**src/rtl/dpram_dual_port_if.sv**
```systemverilog
// Per-port access bundle for dpram_dual_port: request fields in, registered read data and strobes out.
interface dpram_dual_port_if #(
    parameter int DATA_W = 4,
    parameter int ADDR_W = 2
);
    logic              en;
    logic              we;
    logic [ADDR_W-1:0] addr;
    logic [DATA_W-1:0] wdata;
    logic [DATA_W-1:0] rdata;
    logic              rvalid;
    logic              err;

    modport master (output en, we, addr, wdata, input rdata, rvalid, err);
    modport slave  (input en, we, addr, wdata, output rdata, rvalid, err);
endinterface

```
**src/rtl/dpram_dual_port.sv**
```systemverilog
// Flop-based true dual-port RAM with collision policy, registered reads and a saturating collision counter.
// Optional macro DPRAM_BYPASS_EN forwards a cross-port same-address write to the reading port.
module dpram_dual_port #(
    parameter int DATA_W       = 4,
    parameter int DEPTH        = 4,
    parameter int COLLIDE_MODE = 0
) (
    input  logic             clk,
    input  logic             rst,
    dpram_dual_port_if.slave a_port,
    dpram_dual_port_if.slave b_port,
    output logic [7:0]       coll_cnt
);
    localparam int ADDR_W = $clog2(DEPTH);
    localparam logic [ADDR_W:0] DEPTH_C = (ADDR_W+1)'(DEPTH);

    logic [DATA_W-1:0] mem_q [DEPTH];
    logic [DATA_W-1:0] mem_d [DEPTH];
    logic [DATA_W-1:0] a_rdata_q, a_rdata_d, b_rdata_q, b_rdata_d;
    logic              a_rvalid_q, a_rvalid_d, b_rvalid_q, b_rvalid_d;
    logic              a_err_q, a_err_d, b_err_q, b_err_d;
    logic [7:0]        coll_cnt_q, coll_cnt_d;

    logic [ADDR_W-1:0] a_addr, b_addr;
    logic [DATA_W-1:0] a_wdata, b_wdata, win_data;
    logic              a_ok, b_ok, a_wr, b_wr, a_rd, b_rd, coll;

    assign a_addr  = a_port.addr;
    assign b_addr  = b_port.addr;
    assign a_wdata = a_port.wdata;
    assign b_wdata = b_port.wdata;

    assign a_ok = a_port.en && ({1'b0, a_addr} < DEPTH_C);
    assign b_ok = b_port.en && ({1'b0, b_addr} < DEPTH_C);
    assign a_wr = a_ok && a_port.we;
    assign b_wr = b_ok && b_port.we;
    assign a_rd = a_ok && !a_port.we;
    assign b_rd = b_ok && !b_port.we;
    assign coll = a_wr && b_wr && (a_addr == b_addr);

    always_comb begin
        win_data = a_wdata;
        if (COLLIDE_MODE == 1) begin
            win_data = b_wdata;
        end else if (COLLIDE_MODE == 2) begin
            win_data = (a_wdata >= b_wdata) ? a_wdata : b_wdata;
        end
    end

    // Collision override comes last so it beats both individual port writes.
    always_comb begin
        mem_d = mem_q;
        for (int i = 0; i < DEPTH; i++) begin
            if (rst) begin
                mem_d[i] = '0;
            end else begin
                if (a_wr && a_addr == ADDR_W'(i)) mem_d[i] = a_wdata;
                if (b_wr && b_addr == ADDR_W'(i)) mem_d[i] = b_wdata;
                if (coll && a_addr == ADDR_W'(i)) mem_d[i] = win_data;
            end
        end
    end

    always_comb begin
        a_rdata_d  = a_rdata_q;
        b_rdata_d  = b_rdata_q;
        a_rvalid_d = a_rd;
        b_rvalid_d = b_rd;
        a_err_d    = a_port.en && !a_ok;
        b_err_d    = b_port.en && !b_ok;
        coll_cnt_d = coll_cnt_q;
        if (a_rd) begin
            a_rdata_d = mem_q[a_addr];
`ifdef DPRAM_BYPASS_EN
            if (b_wr && b_addr == a_addr) a_rdata_d = b_wdata;
`endif
        end
        if (b_rd) begin
            b_rdata_d = mem_q[b_addr];
`ifdef DPRAM_BYPASS_EN
            if (a_wr && a_addr == b_addr) b_rdata_d = a_wdata;
`endif
        end
        if (coll && coll_cnt_q != 8'hFF) coll_cnt_d = coll_cnt_q + 8'd1;
        if (rst) begin
            a_rdata_d  = '0;
            b_rdata_d  = '0;
            a_rvalid_d = 1'b0;
            b_rvalid_d = 1'b0;
            a_err_d    = 1'b0;
            b_err_d    = 1'b0;
            coll_cnt_d = '0;
        end
    end

    always_ff @(posedge clk) begin
        mem_q      <= mem_d;
        a_rdata_q  <= a_rdata_d;
        b_rdata_q  <= b_rdata_d;
        a_rvalid_q <= a_rvalid_d;
        b_rvalid_q <= b_rvalid_d;
        a_err_q    <= a_err_d;
        b_err_q    <= b_err_d;
        coll_cnt_q <= coll_cnt_d;
    end

    assign a_port.rdata  = a_rdata_q;
    assign a_port.rvalid = a_rvalid_q;
    assign a_port.err    = a_err_q;
    assign b_port.rdata  = b_rdata_q;
    assign b_port.rvalid = b_rvalid_q;
    assign b_port.err    = b_err_q;
    assign coll_cnt      = coll_cnt_q;
endmodule

```
**src/flat_wrapper.sv**
```systemverilog
// flat-port wrapper written by rule: the top's interface ports become plain ports
module dpram_dual_port_flat 
#(
    parameter int DATA_W       = 4,
    parameter int DEPTH        = 4,
    parameter int COLLIDE_MODE = 0
)
  (clk, rst, coll_cnt, a_port_en, a_port_we, a_port_addr, a_port_wdata, a_port_rdata, a_port_rvalid, a_port_err, b_port_en, b_port_we, b_port_addr, b_port_wdata, b_port_rdata, b_port_rvalid, b_port_err);
  dpram_dual_port_if #(.DATA_W(DATA_W), .ADDR_W(2)) a_port_i ();
  dpram_dual_port_if #(.DATA_W(DATA_W), .ADDR_W(2)) b_port_i ();
  input  logic clk;
  input  logic rst;
  output logic [7:0] coll_cnt;
  input wire logic [$bits(a_port_i.en)-1:0] a_port_en;
  input wire logic [$bits(a_port_i.we)-1:0] a_port_we;
  input wire logic [$bits(a_port_i.addr)-1:0] a_port_addr;
  input wire logic [$bits(a_port_i.wdata)-1:0] a_port_wdata;
  output wire logic [$bits(a_port_i.rdata)-1:0] a_port_rdata;
  output wire logic [$bits(a_port_i.rvalid)-1:0] a_port_rvalid;
  output wire logic [$bits(a_port_i.err)-1:0] a_port_err;
  input wire logic [$bits(b_port_i.en)-1:0] b_port_en;
  input wire logic [$bits(b_port_i.we)-1:0] b_port_we;
  input wire logic [$bits(b_port_i.addr)-1:0] b_port_addr;
  input wire logic [$bits(b_port_i.wdata)-1:0] b_port_wdata;
  output wire logic [$bits(b_port_i.rdata)-1:0] b_port_rdata;
  output wire logic [$bits(b_port_i.rvalid)-1:0] b_port_rvalid;
  output wire logic [$bits(b_port_i.err)-1:0] b_port_err;
  assign a_port_i.en = a_port_en;
  assign a_port_i.we = a_port_we;
  assign a_port_i.addr = a_port_addr;
  assign a_port_i.wdata = a_port_wdata;
  assign a_port_rdata = a_port_i.rdata;
  assign a_port_rvalid = a_port_i.rvalid;
  assign a_port_err = a_port_i.err;
  assign b_port_i.en = b_port_en;
  assign b_port_i.we = b_port_we;
  assign b_port_i.addr = b_port_addr;
  assign b_port_i.wdata = b_port_wdata;
  assign b_port_rdata = b_port_i.rdata;
  assign b_port_rvalid = b_port_i.rvalid;
  assign b_port_err = b_port_i.err;
  dpram_dual_port #(.DATA_W(DATA_W), .DEPTH(DEPTH), .COLLIDE_MODE(COLLIDE_MODE)) u_core (.clk(clk), .rst(rst), .a_port(a_port_i), .b_port(b_port_i), .coll_cnt(coll_cnt));
endmodule
```
**config.mk**
```make
export PLATFORM = asap7
export DESIGN_NAME = dpram_dual_port_flat
export DESIGN_NICKNAME = d
export VERILOG_FILES = /design/src/rtl/dpram_dual_port_if.sv /design/src/rtl/dpram_dual_port.sv /design/src/flat_wrapper.sv
export SDC_FILE = /design/constraint.sdc
export NUM_CORES = 1
export LEC_CHECK = 0
export ABC_AREA = 1
export CAP_MARGIN = 20
export CORE_MARGIN = 0.75
export CORE_UTILIZATION = 55
export CORNER = WC
export CTS_BUF_LIST = BUFx16f_ASAP7_75t_R
export DETAILED_ROUTE_END_ITERATION = 12
export DONT_BUFFER_PORTS = 1
export GPL_TIMING_DRIVEN = 1
export PLACE_DENSITY = 0.84
export SETUP_SLACK_MARGIN = 15.0
export SLEW_MARGIN = 20
export SYNTH_ARGS = -nofsm -noshare
export SYNTH_HDL_FRONTEND = slang
export SYNTH_SLANG_ARGS = --single-unit
```
**constraint.sdc**
```tcl
# times in ps, capacitances in fF
create_clock -name clk -period 400 [get_ports clk]
set_input_delay 60 -clock clk [delete_from_list [all_inputs] [get_ports clk]]
set_output_delay 60 -clock clk [all_outputs]
set_load 1 [all_outputs]
```
==> impl_summary.md, run 1 <==
Logic synthesis
The dominant cell by count in the synthesized netlist is AOI21x1_ASAP7_75t_R. Counting flops with an async set or reset pin after synthesis yields a share of 0. Ranked by instance count, the synthesized netlist is headed by AOI21x1_ASAP7_75t_R (52), INVx1_ASAP7_75t_R (48), DFFHQNx1_ASAP7_75t_R (34), OAI21x1_ASAP7_75t_R (32), OR3x1_ASAP7_75t_R (18). The post-synthesis sequential area ratio is 0.293. Synthesis produced a netlist whose cell count is 282. The number of synthesis warnings is 1. The area fraction of the dominant cell type after synthesis is 0.293.

The post-synthesis cell type with the largest combined area is DFFHQNx1_ASAP7_75t_R. The top flip-flop cell by instance count after synthesis is DFFHQNx1_ASAP7_75t_R. After synthesis, the mean cell area works out to 0.120 sq um. In the post-synthesis netlist, the biggest area contributors are DFFHQNx1_ASAP7_75t_R (29%), AOI21x1_ASAP7_75t_R (18%), OAI21x1_ASAP7_75t_R (11%). Counting flops and latches in the post-synthesis netlist gives 34. The synthesized cell area is 33.8 sq um. Counting distinct cell types in the post-synthesis netlist gives 26.

GRT
The wire length of the first global-routing pass is 1.06 mm. The number of global-route vias before repair is 2159. The maximum number of pins on one net before global-route repair is 18. In the global route stage, overall resource usage came out at 0.0971. For this run the aggregate overflow at the end of global routing stands at 0.

Worst setup path
Traced cell by cell, the critical path runs through NOR2x1, AND4x1, NOR2x2, AO21x1, NOR2x2. Among the stages of the critical path, the cell type that occurs most often is NOR2x2_ASAP7_75t_R. The gate family responsible for the most delay along the worst path is simple AND/OR/NAND/NOR gates. The critical path contains buffers and inverters numbering 0 combined. The data arrival time of the critical path is 377 ps. The worst setup path is launched from a flip-flop. On the critical path, the stage with the largest delay is an instance of DFFHQNx1_ASAP7_75t_R. The element type at the critical path end is a flip-flop.

The top fanout value on the critical path is 11. The maximum cell stage delay along the critical path is 97 ps. The critical path in this run is classified as reg2reg. The worst endpoint required time is 435 ps. The reg2reg setup slack is 58 ps.

Clock tree
The number of clock sinks is 34. TritonCTS built the clock tree. The total number of H-tree levels is 2.

The tree is rooted in a BUFx16f_ASAP7_75t_R. The clock latency at the later pin of the worst-skew pair is 55 ps. The clock passes through at most 2 buffers. After clock tree synthesis, the clock-pin slew on the worst setup and hold paths is 14 ps.

The number of CTS-inserted buffers is 5.

Floorplanning
The number of top-level pins is 38. The floorplan has 28 rows. The core region is 59.2 sq um. The die outline area is 87.2 sq um.

Measured along the y axis, the die boundary spans 9.34 um. The horizontal die dimension is 9.34 um. The initial utilization of the core area, before any placement, comes to 0.571.

Placement
The placer's final routability congestion estimate is 0.554. The HPWL after detailed placement is 515 um. Buffers placed on the I/O ports in this run total 0. In this run the cell area measured after placement is 34.0 sq um.

Detailed routing
The routed design has 652 um of wire. The detailed router finished its first iteration with 53 violations. Detailed routing placed a total of 65 um of wire on M4. The total M3 wirelength after detailed routing is 316 um. The detailed router placed 2366 vias in this run. The mean number of vias per cell is 7.02. The iteration count of the initial detailed-routing pass is 4. The count of nets left with antenna violations once routing finished came out at 0.

After detailed routing, the average wire length per cell comes to 1.93 um. The post-detailed-route DRC marker count is 0. The detailed-routing wirelength on M2 is 246 um.

Timing
At the pin with the least slew margin, the transition time is 147 ps. Dividing the final minimum period by the clock period gives 0.854. The final-report max-slew violation count is 0. Hold is met by 5.68 ps. Between clock sinks in the finished design, the worst skew comes to 2.93 ps. The final hold violation count is 0. Setup violations remaining at the end of the flow were counted as 0. The worst path needs 342 ps of the cycle, external delays included. Summed over all failing endpoints, the final setup total negative slack is 0 ps. The fmax is 2930 MHz. Setup repair after global routing left no endpoint under its margin. The worst slew margin relative to its limit is 0.540.

Cells and area
For this run, the post-layout net count is 298. Across the whole layout, storage elements account for 9.91 sq um. The number of inserted diodes is 0. Relative to the synthesized area, the layout overhead comes to 6.78%. With fillers left out, the area of the finished cells amounts to 36.1 sq um. The layout cell share with drive strength beyond 1 is 0.128. The fill cell total of the finished layout is 306. The area of the multi-input gates is 19.6 sq um.

Power and ir drop
The switching power share of the total is 0.234. The switching power is 54.1 uW. Of the total power, combinational logic draws 0.119. Summed over all cells, the static leakage comes to 411 nW. The part of the total power dissipated in the clock network is 0.502. The internal power component is 177 uW. Dividing total power by cell area gives a power density of 6410 mW/mm^2.

The highest ir drop seen on vdd is 2.18 mV. The sequential group share of total power is 0.379.

Worst hold path
The min-delay analysis places its worst path in the category in2reg.

Outcome
The flow ran to the end, and the final reports show no timing, DRC or antenna violations.

Flow run
Across the run, the number of max-cap violations was 0.
## path summary, 6_finish.rpt
kind,cells after the start,endpoint,from
worst max-delay path,5,u_core.coll_cnt[2]$_SDFFE_PP0P_,u_core.coll_cnt[6]$_SDFFE_PP0P_
worst min-delay path,2,u_core.mem_q[12]$_SDFFE_PP0P_,a_port_wdata[0]
worst max register to register,5,u_core.coll_cnt[2]$_SDFFE_PP0P_,u_core.coll_cnt[6]$_SDFFE_PP0P_
worst min register to register,2,u_core.a_port.rdata[1]$_SDFFE_PP0P_,u_core.a_port.rdata[1]$_SDFFE_PP0P_
## cell usage in the layout (no fill, tap or decap)
| master | count |
|---|---|
| AND2x2_ASAP7_75t_R | 4 |
| AND3x1_ASAP7_75t_R | 9 |
| AND3x2_ASAP7_75t_R | 1 |
| AND4x1_ASAP7_75t_R | 4 |
| AO21x1_ASAP7_75t_R | 16 |
| AOI21x1_ASAP7_75t_R | 52 |
| AOI221x1_ASAP7_75t_R | 4 |
| BUFx16f_ASAP7_75t_R | 6 |
| BUFx2_ASAP7_75t_R | 4 |
| DFFHQNx1_ASAP7_75t_R | 34 |
| INVx1_ASAP7_75t_R | 48 |
| INVx2_ASAP7_75t_R | 4 |
| INVx4_ASAP7_75t_R | 3 |
| NAND2x1_ASAP7_75t_R | 8 |
| NAND2x2_ASAP7_75t_R | 3 |
| NAND3x2_ASAP7_75t_R | 1 |
| NOR2x1_ASAP7_75t_R | 16 |
| NOR2x2_ASAP7_75t_R | 3 |
| OA21x2_ASAP7_75t_R | 6 |
| OAI21x1_ASAP7_75t_R | 32 |
| OR3x1_ASAP7_75t_R | 18 |
| TIELOx1_ASAP7_75t_R | 2 |
| XNOR2x1_ASAP7_75t_R | 2 |
| XOR2x2_ASAP7_75t_R | 1 |
## cells by family after synthesis
group / share of synthesized area
xor gates and xnor gates: 0.0151
and+or+nand+nor: 0.192
other: 0.00129
AOI/OAI and AO/OA: 0.374
buffers and inverters: 0.124
DFF: 0.293
## metrics by stage
step | util | worst slack, ps | instances | power, mW
floorplan | - | 54.1 | 283 | 0.117
global placement | 0.574 | 59.2 | 328 | 0.116
detailed placement | 0.574 | 50.7 | 328 | 0.116
CTS | 0.609 | 61.0 | 337 | 0.232
global route | 0.609 | 49.4 | 337 | 0.237
finish | 0.609 | 58.2 | 337 | 0.231
## state kept, by name, indices dropped and copies added, names as in the netlist
| register | count |
|---|---|
| u_core.mem_q | 16 |
| u_core.coll_cnt | 8 |
| u_core.a_port.rdata | 4 |
| u_core.a_port.rvalid | 1 |
| u_core.b_port.rdata | 4 |
| u_core.b_port.rvalid | 1 |
## what timing repair did
action,in CTS,in global routing
gates resized for setup,0,0
endpoints found under the hold margin,3,0
setup buffers,0,0
hold buffers,1,0
## layer usage
layer,global-route usage,part of all wire,vias to the layer above
M1,-,-,923
M2,0.204,0.38,1278
M3,0.196,0.48,138
M4,0.0389,0.10,27
M5,0.0324,0.037,0
M6,0,0,0
M7,0,0,-
## power by group through the flow
stage	logic [mW]	clock network [mW]	registers [mW]
2_1_floorplan	0.0287	0	0.0888
3_3_place_gp	0.0266	0	0.0894
3_5_place_dp	0.0270	0	0.0895
4_1_cts	0.0274	0.117	0.0876
5_1_grt	0.0290	0.120	0.0878
6_report	0.0275	0.116	0.0877
## area by class of cell
class,instances,share of cell area
Multi-Input combinational cell,180,0.544
Sequential cell,34,0.275
Inverter,53,0.0687
Clock buffer,6,0.0534
Tap cell,56,0.0453
Timing Repair Buffer,4,0.00808
Clock inverter,2,0.00323
Tie cell,2,0.00243
No activity file was read; power rests on OpenSTA's default activity.
==> run 2: changes to the inputs <==
--- a/config.mk
+++ b/config.mk
@@ -14,7 +14,8 @@
 export DETAILED_ROUTE_END_ITERATION = 12
 export DONT_BUFFER_PORTS = 1
 export GPL_TIMING_DRIVEN = 1
-export PLACE_DENSITY = 0.84
+export PLACE_DENSITY = 0.79
+export RECOVER_POWER = 50
 export SETUP_SLACK_MARGIN = 15.0
 export SLEW_MARGIN = 20
 export SYNTH_ARGS = -nofsm -noshare
==> run 2 against run 1 <==
Net effect: critical endpoint is now u_core.coll_cnt[4]$_SDFFE_PP0P_; critical path depth unchanged; sequential cell count unchanged; sequential power about the same; hold slack improved by 0.42 ps.
==> impl_summary.md, run 2 (same netlist as run 1, synthesis figures left out) <==
Cells and area
The library cell used most frequently in the layout, excluding fill and tap cells, is AOI21x1_ASAP7_75t_R. The register with the most flip-flops in the final layout is u_core.mem_q. In the final layout, the share of cells above drive strength 1 is 0.125. The register with the most flip-flops in the layout has 16 of them.

The post-route non-filler standard cell count is 336. The area overhead of the layout relative to synthesis is 5.91%. The net count of the finished layout is 299.

0 antenna diodes ended up in the layout. The top cell types in the final layout, fill and taps aside, are AOI21x1_ASAP7_75t_R (52), INVx1_ASAP7_75t_R (48), DFFHQNx1_ASAP7_75t_R (34).

Clock tree
Clock latency on the worst-skew pair, taken at its later pin, is 55 ps. After clock tree synthesis, the clock-pin slew on the worst setup and hold paths is 14 ps. The total number of H-tree levels is 2. The root cell of the clock tree is BUFx16f_ASAP7_75t_R. The maximum clock insertion buffer count is 2.

The number of CTS-inserted buffers is 5. The number of clock sinks is 34. TritonCTS built the clock tree. The number of gates resized after CTS was 0.

Worst setup path
The worst setup path is launched from a flip-flop. The worst setup path is captured at a flip-flop. In this run the worst path has a maximum fanout of 11. The reg2reg setup slack is 59 ps. At the worst endpoint, the arrival time is 377 ps. The destination of the worst register-to-register timing path is u_core.coll_cnt[4]$_SDFFE_PP0P_. The worst endpoint required time is 436 ps.

The startpoint of the lowest-slack register-to-register path is u_core.coll_cnt[6]$_SDFFE_PP0P_. The kind of critical path is reg2reg. The depth of the worst register-to-register path is 5.

Timing
The final-report max-slew violation count came to 0. In this run the tightest slew margin relative to its limit is 0.654. The final hold violation count came to 0.

The post-route setup TNS is 0 ps. At the pin with the least slew margin, the transition time is 111 ps. The setup-violating endpoint count in the final report is 0. Setup repair after global routing left no endpoint under its margin.

The time the worst path needs with I/O delays and setup is 341 ps. For the final database, setup skew stands at 2.62 ps. The final worst-path setup slack is 58.7 ps. The fmax is 2930 MHz. Of the available clock period, the critical path in the final layout requires 0.853.

Placement
OpenSTA, run right after detailed placement, puts the worst setup slack at 54.2 ps. The HPWL after detailed placement is 505 um. The placer's final routability congestion estimate is 0.543. The number of cells in the design after placement is 329.

The number of buffers inserted by port buffering is 0.

GRT
The number of global-route vias before repair is 2084. The maximum number of pins on one net before global-route repair is 18. In the global route stage, overall resource usage came out at 0.0929. The total overflow left after global routing is 0. The first global-routing pass estimated 1.00 mm of wire.

Flow run
The tool flagged a number of max-cap violations equal to 0.

Worst hold path
The depth of the worst hold-timing path is 2. The class of the worst hold path is in2reg. In this run the most critical hold path is launched from a_port_wdata[3]. The hold path endpoint is u_core.mem_q[11]$_SDFFE_PP0P_.

Detailed routing
The number of design-rule violations left by the first detailed-router iteration is 19. After detailed routing, the number of remaining DRC violations is 0. The antenna violation net count after detailed routing is 0. Dividing the detail-routed via count by the number of cells gives 6.76. The wire length reported by the detailed router is 622 um. The per-cell routed wire length is 1.85 um. The iteration count of the initial detailed-routing pass is 2. Detailed routing inserted a total of 2273 vias.

Outcome
The run finished with clean final reports.

Power and ir drop
For this design the static power due to leakage is 405 nW. For this design the ratio of total power to cell area is 6000 mW/mm^2. VDD sags by at most 1.91 mV.

Floorplanning
The overall die height is 9.34 um. The die outline area is 87.2 sq um. The floorplan step defined a core boundary enclosing 59.2 sq um. The initial utilization of the core area, before any placement, comes to 0.571. The number of top-level pins is 38. In this run the core area contains 28 standard-cell rows. From left edge to right edge, the die measures 9.34 um.
run 2: cell types whose count changed in the layout (fill, tap and decap cells not counted), sizes merged:
cell,before,now
INV,55,54
run 2: timing repair:
| action | CTS | global route |
|---|---|---|
| hold buffers | 1 | 0 |
| setup buffers | 0 | 0 |
| hold endpoints to repair | 3 | 0 |
run 2: worst max path at each step:
| stage | from | slack, ps | to |
|---|---|---|---|
| global route | u_core.coll_cnt[6]$_SDFFE_PP0P_ | 52 | u_core.coll_cnt[4]$_SDFFE_PP0P_ |
| detailed placement | b_port_addr[1] | 54 | u_core.mem_q[1]$_SDFFE_PP0P_ |
| finish | u_core.coll_cnt[6]$_SDFFE_PP0P_ | 59 | u_core.coll_cnt[4]$_SDFFE_PP0P_ |
| global placement | u_core.coll_cnt[6]$_SDFFE_PP0P_ | 58 | u_core.coll_cnt[2]$_SDFFE_PP0P_ |
| CTS | u_core.coll_cnt[6]$_SDFFE_PP0P_ | 60 | u_core.coll_cnt[4]$_SDFFE_PP0P_ |
| floorplan | u_core.coll_cnt[0]$_SDFFE_PP0P_ | 54 | u_core.coll_cnt[4]$_SDFFE_PP0P_ |
run 2: routing by layer:
| layer | part of all wire | GRT usage | up-vias | wire, um |
|---|---|---|---|---|
| M1 | - | - | 924 | - |
| M2 | 0.39 | 0.207 | 1198 | 241 |
| M3 | 0.47 | 0.175 | 130 | 293 |
| M4 | 0.10 | 0.0413 | 21 | 64 |
| M5 | 0.035 | 0.0319 | 0 | 22 |
| M6 | 0 | 0 | 0 | 0 |
| M7 | 0 | 0 | - | 0 |
run 2: final cells by class:
| type | instances | area [sq um] |
|---|---|---|
| Sequential cell | 34 | 9.91 |
| Clock buffer | 5 | 1.60 |
| Inverter | 53 | 2.48 |
| Fill cell | 308 | 23.4 |
| Clock inverter | 1 | 0.0583 |
| Multi-Input combinational cell | 180 | 19.6 |
| Tie cell | 2 | 0.0875 |
| Timing Repair Buffer | 5 | 0.379 |
| Tap cell | 56 | 1.63 |
run 2: worst max-delay path, cell delays in order, from the launching register on:
cell	delay [ps]
DFFHQNx1_ASAP7_75t_R	96
NOR2x1_ASAP7_75t_R	22
AND4x1_ASAP7_75t_R	73
NOR2x2_ASAP7_75t_R	58
AO21x1_ASAP7_75t_R	56
NOR2x2_ASAP7_75t_R	15
run 2: power breakdown:
part	internal, mW	switching (mW)	total [mW]
combinational	0.0102	0.0168	0.0273
sequential	0.0851	0.00250	0.0877
clock	0.0677	0.0320	0.0997
total	0.163	0.0513	0.215
run 2: through the flow:
stage / util / area [sq um] / power [mW] / hold slack, ps
finish: 0.604 / 35.8 / 0.215 / 6.10
CTS: 0.604 / 35.8 / 0.215 / 5.01
global route: 0.604 / 35.8 / 0.220 / 5.20
detailed placement: 0.575 / 34.0 / 0.116 / 54.6
global placement: 0.575 / 34.0 / 0.116 / 53.7
floorplan: - / 33.8 / 0.117 / 63.5
